==> src/rtl/op_vec_fifo.sv <==
// Operand-vector FIFO feeding the shared-expression stage.
// First-word-fall-through. Fields are zeroed while the buffer is empty.
module op_vec_fifo #(
  parameter int unsigned DEPTH = 4,
  parameter int unsigned CW    = 3
) (
  input  logic          clk,
  input  logic          rst,
  input  logic          flush,
  input  logic          in_valid,
  input  logic [4:0]    in_vec,
  output logic          in_ready,
  output logic          out_valid,
  input  logic          out_ready,
  output logic          a,
  output logic          b,
  output logic          c,
  output logic          d,
  output logic          e,
  output logic [CW-1:0] count
);

  localparam int unsigned AW = $clog2(DEPTH);

  logic [4:0]    mem [DEPTH];
  logic [AW-1:0] wp;
  logic [AW-1:0] rp;
  logic          push;
  logic          pop;

  assign in_ready  = !rst && !flush && (count != CW'(DEPTH));
  assign out_valid = (count != '0);
  assign push      = in_valid && in_ready;
  assign pop       = out_valid && out_ready;

  assign {a, b, c, d, e} = out_valid ? mem[rp] : 5'b0;

  // push is already gated by rst and flush through in_ready
  always_ff @(posedge clk) begin
    if (push) mem[wp] <= in_vec;
  end

  always_ff @(posedge clk) begin
    if (rst || flush) begin
      wp    <= '0;
      rp    <= '0;
      count <= '0;
    end else begin
      if (push) wp <= wp + 1'b1;
      if (pop)  rp <= rp + 1'b1;
      case ({push, pop})
        2'b10:   count <= count + 1'b1;
        2'b01:   count <= count - 1'b1;
        default: count <= count;
      endcase
    end
  end

endmodule

==> config.mk <==
export PLATFORM = asap7
export DESIGN_NAME = op_vec_fifo
export DESIGN_NICKNAME = d
export VERILOG_FILES = /design/src/rtl/op_vec_fifo.sv
export SDC_FILE = /design/constraint.sdc
export NUM_CORES = 1
export LEC_CHECK = 0
export ABC_AREA = 1
export BUFFER_PORTS_ARGS = -buffer_cell BUFx2_ASAP7_75t_R
export CAP_MARGIN = 5
export CORE_MARGIN = 3
export CORE_UTILIZATION = 45
export CORNER = TC
export CTS_BUF_LIST = BUFx4_ASAP7_75t_R
export DETAILED_ROUTE_END_ITERATION = 16
export GPL_TIMING_DRIVEN = 0
export PLACE_DENSITY = 0.74
export SLEW_MARGIN = 20
export SYNTH_ARGS = -nofsm -noshare
export SYNTH_HDL_FRONTEND = slang
export SYNTH_SLANG_ARGS = --single-unit
export TNS_END_PERCENT = 10
==> constraint.sdc <==
# times in ps, capacitances in fF
create_clock -name clk -period 530 [get_ports clk]
set_input_delay 79.5 -clock clk [delete_from_list [all_inputs] [get_ports clk]]
set_output_delay 79.5 -clock clk [all_outputs]
set_load 2 [all_outputs]
-- Yosys cells after proc, flatten, opt, wreduce, memory -nomap -nowiden
Memories as Yosys holds them, arrays and structs flattened. A register that Yosys moved wholly into a read port is not among the register bits.
Cells that the tools add are included.
W data, S select, Z words.
- muxes and demuxes: 6
- add/sub/neg operators: 4
- equal/unequal tests: 3
- reduce and logical (&&, ||, !) cells: 9
- operators with widths (cell ; number):
    $pmux W3 S2 ; 1
    $mux W5 ; 1
    $add A2 B1 Y2 const B ; 2
    $logic_and A1 B1 Y1 ; 4
    $mux W2 ; 2
    $add A3 B1 Y3 const B ; 1
    $ne A3 B3 Y1 const B ; 1
    $reduce_bool A3 Y1 ; 1
    $sub A3 B1 Y3 const B ; 1
    $eq A2 B1 Y1 const B ; 1
    $eq A2 B2 Y1 const B ; 1
    $logic_not A1 Y1 ; 2
    $mux W1 ; 2
    $reduce_bool A2 Y1 ; 1
    $logic_or A1 B1 Y1 ; 1
- memory bits (writable): 20
- register bits after elaboration: 7
- logic and storage cells: 26
- input port bits: 10
- memories kept: 1
- output and inout port bits: 10
- memory list (name ; depth ; width ; read ports ; clocked after Yosys merged registers in ; write ports ; RTL line ; source):
    mem ; 4 ; 5 ; 1 ; 1 ; 1 ; 25 ; logic [4:0] mem [DEPTH];

-- Logic depth before layout (Yosys ltp)
- word-level depth: 6
- depth in mapped cells: 8
- gate-level depth less buffers: 8

-- Worst setup path after synthesis
Ideal clock, no wire load.
- path kind: input-to-reg
- start: input port flush
- end: memory mem[3][1]
- cell stages on the path: 8
- arrival time: 232.6 ps
- library setup time: 17.0 ps
- buffers on the path: 1
- data required time: 513.0 ps
- setup slack: 280.4 ps
- cells stage by stage: NOR2x2 -> OAI21x1 -> NOR2x2 -> NAND2x2 -> NOR2x2 -> BUFx6f -> NOR2x1 -> AO21x2
- longest elaborated chain between the ends: 6
- ends and longest elaborated chain (element ; RTL line ; source):
    start, declared ; 9 ; input logic flush,
    $logic_not A1 Y1 ; 31 ; assign in_ready = !rst && !flush && (count != CW'(DEPTH));
    $logic_and A1 B1 Y1 (2 in series) ; 31 ;
    $logic_and A1 B1 Y1 ; 33 ; assign push = in_valid && in_ready;
    $mux W1 ; 40 ; if (push) mem[wp] <= in_vec;
    $mux W1 (not written as such) ; 40 ;
    end, declared ; 25 ;
No other way between the ends.

==> results.py <==
metrics = {
    "sta": {
        "fin_crit_sh": 0.6229,
        "final-max-slew-violation-count": 0,
        "finalHoldViolations": 0,
        "tns_ps": 0,
        "relSlewSlack": 0.7557,
        "rsz0062_at_grt": "no",
        "max_freq_mhz": 3029,
        "holdWs_ps": 49.99,
        "fin_worst_skew_ps": 2.927,
        "setup_viol": 0,
        "tightest_slew_ps": 78.19,
        "fin_crit_ps": 330.1,
        "setup_ws_ps": 199.9,
    },
    "routing": {
        "drc": 0,
        "vias": 1312,
        "dr.first_iter.drc_count": 65,
        "routedWlPerCell_um": 1.604,
        "vias_per_cell": 5.831,
        "ant_nets": 0,
        "drt_wl_total_um": 361,
        "drtPass1Iterations": 4,
    },
    "global_route": {
        "overflow": 0,
        "grt_pass1_vias": 1257,
        "grt_pass1_wl_um": 593,
        "grt_use_total": 0.02917,
        "grt_max_degree": 11,
    },
    "logic_synthesis": {
        "yosys.cell_count.top_type": "AO21x1",
        "ys_ff_latch": 29,
        "ys_seq_area_frac": 0.4287,
        "yosys.area.top_type": "DFFHQNx1",
        "yosysUniqueCellTypes": 18,
        "async_flop_share": 0,
        "yosysWarnings": 1,
        "synth_common_cells": "AO21x1 (38), DFFHQNx1 (29), NOR2x1 (26)",
        "synth_top_area_frac": 0.4287,
        "syn-cell-area_um2": 19.73,
        "synthCells": 152,
        "syn_avg_cell_area_um2": 0.1298,
        "synth.top_cells.by_area": "DFFHQNx1 (43%), AO21x1 (17%), NOR2x1 (12%)",
        "ys.flop_type": "DFFHQNx1",
        "syn_nets": 162,
    },
    "power": {
        "switchingPower_uw": 35.01,
        "total_leakage_power_uw": 0.02051,
        "totalPowerFinal_uw": 135.7,
        "p_seq_frac": 0.554,
        "vdd_drop_max_mv": 1.715,
        "clkPwrFrac": 0.304,
        "p_int_uw": 100.6,
        "power_density_nw_per_um2": 5864,
        "share_comb_of_total_power": 0.142,
        "p_sw_frac": 0.2581,
    },
    "die": {
        "die_h_um": 12.62,
        "io_pins": 20,
        "num_rows": 23,
        "start_util": 0.4822,
        "fp.dieW_um": 12.62,
        "dieArea_um2": 159.3,
        "coreArea_um2": 40.91,
    },
    "clock_tree": {
        "ctsRootBufferMaster": "BUFx4",
        "clk_pin_slew_ps": 20,
        "post-cts-setup-buffers": 0,
        "clk_latency_ps": 54,
        "h-tree-depth": 2,
        "holdBufCountCts": 0,
        "cts.sinks": 29,
        "post_cts_resized": 0,
        "cts.path.max_buffers": 2,
        "cts_tree": "built",
        "cts_buffers": 5,
    },
    "min_path": {
        "min-delay-start": "in_vec[2]",
        "holdCritPathClass": "in2reg",
        "worstHoldPathCells": 2,
        "holdPathEnd": "mem[1][2]",
    },
    "final_layout": {
        "syn_to_final_growth_pct": 17.29,
        "final_cells": 225,
        "drive_gt1_frac": 0.2626,
        "antenna_cells": 0,
        "nNetsFinal": 188,
    },
    "setup_path": {
        "reg2reg_to": "mem[3][2]",
        "critical_path_class": "reg2out",
        "r2r_cells": 8,
        "cp-start-kind": "flop",
        "timing.critical_path.fanout_max": 6,
        "end_kind": "output port",
        "critPathArrivalTime_ps": 251,
        "r2r_start": "count[1]",
        "cp.required_ps": 451,
        "rrSetupSlack_ps": 267,
    },
    "status": {
        "status": "finished, final reports clean",
    },
    "placement": {
        "io_buffers": 19,
        "post-place-ws_ps": 244.3,
        "dp_cells": 217,
        "gp_congestion": 0.4845,
        "dp_hpwl_um": 277.1,
    },
    "flow_run": {
        "cap_violations": 0,
    },
}
stage by stage:
stage            util  area, um^2
2_1_floorplan       -       19.73
3_3_place_gp   0.5488       22.45
3_5_place_dp   0.5488       22.45
4_1_cts        0.5656       23.14
5_1_grt        0.5656       23.14
6_report       0.5656       23.14
layout make-up:
| type | instances | area (um^2) |
|---|---|---|
| Sequential cell | 29 | 8.456 |
| Fill cell | 215 | 17.77 |
| Tap cell | 46 | 1.341 |
| Multi-Input combinational cell | 106 | 10.16 |
| Clock buffer | 5 | 0.5103 |
| Buffer | 4 | 0.5103 |
| Timing Repair Buffer | 19 | 1.385 |
| Clock inverter | 3 | 0.1750 |
| Inverter | 13 | 0.5978 |
registers in the layout (all words and copies together), names as in the netlist, named ones only:
| register | cells |
|---|---|
| wp | 2 |
| rp | 2 |
| count | 3 |
| mem | 20 |
layer usage:
metal / global-route usage / wire (um) / vias up / share of wire
M1: - / - / 554 / -
M2: 0.06143 / 149 / 691 / 0.41
M5: 0.01196 / 14 / 2 / 0.039
M7: 0 / 0 / - / 0
M6: 0 / 0 / 0 / 0
M4: 0.02255 / 43 / 15 / 0.12
M3: 0.04827 / 154 / 50 / 0.43
power groups by stage:
| stage | registers, uW | clock network [uW] | logic [uW] |
|---|---|---|---|
| CTS | 75.3 | 41.6 | 19.3 |
| floorplan | 77.3 | 0 | 15.7 |
| detailed placement | 77.6 | 0 | 19.3 |
| finish | 75.2 | 41.2 | 19.2 |
| global route | 75.4 | 44.0 | 20.4 |
| global placement | 77.6 | 0 | 19.1 |
logic make-up (layout without fill, tap and decap cells):
logic type,count (synthesis),after routing,synth area share
simple gates,50,50,0.2432
compound gates,56,56,0.2720
buf+inv,17,44,0.05617
flops,29,29,0.4287
critical path: stages, from the launching register on:
cell and delay (ps):
DFFHQNx1 74, INVx1 32, AO21x1 28, AO21x1 24
AOI21x1 12, BUFx2 26
placed cells by master (no fill, tap or decap):
cell type	netlist	layout
AND2x2	2	2
OAI21x1	6	6
NAND3x1	1	1
AND3x1	6	6
NOR2x1	26	26
AOI21x1	8	8
INVx1	11	11
INVx2	2	5
AO21x1	38	38
BUFx2	1	20
NAND2x1	6	6
OR2x2	2	2
NOR2x2	4	4
OR3x1	1	1
BUFx6f	3	3
AO21x2	4	4
DFFHQNx1	29	29
NAND2x2	2	2
BUFx4	0	5
worst max path at each step:
stage	startpoint	end	cells past startpoint
finish	flop	c	5
global route	flop	c	5
CTS	flop	c	5
detailed placement	flush	mem[3][2]	9
global placement	flush	mem[3][4]	9
floorplan	flush	mem[3][1]	8
(Power assumes the default switching activity.)
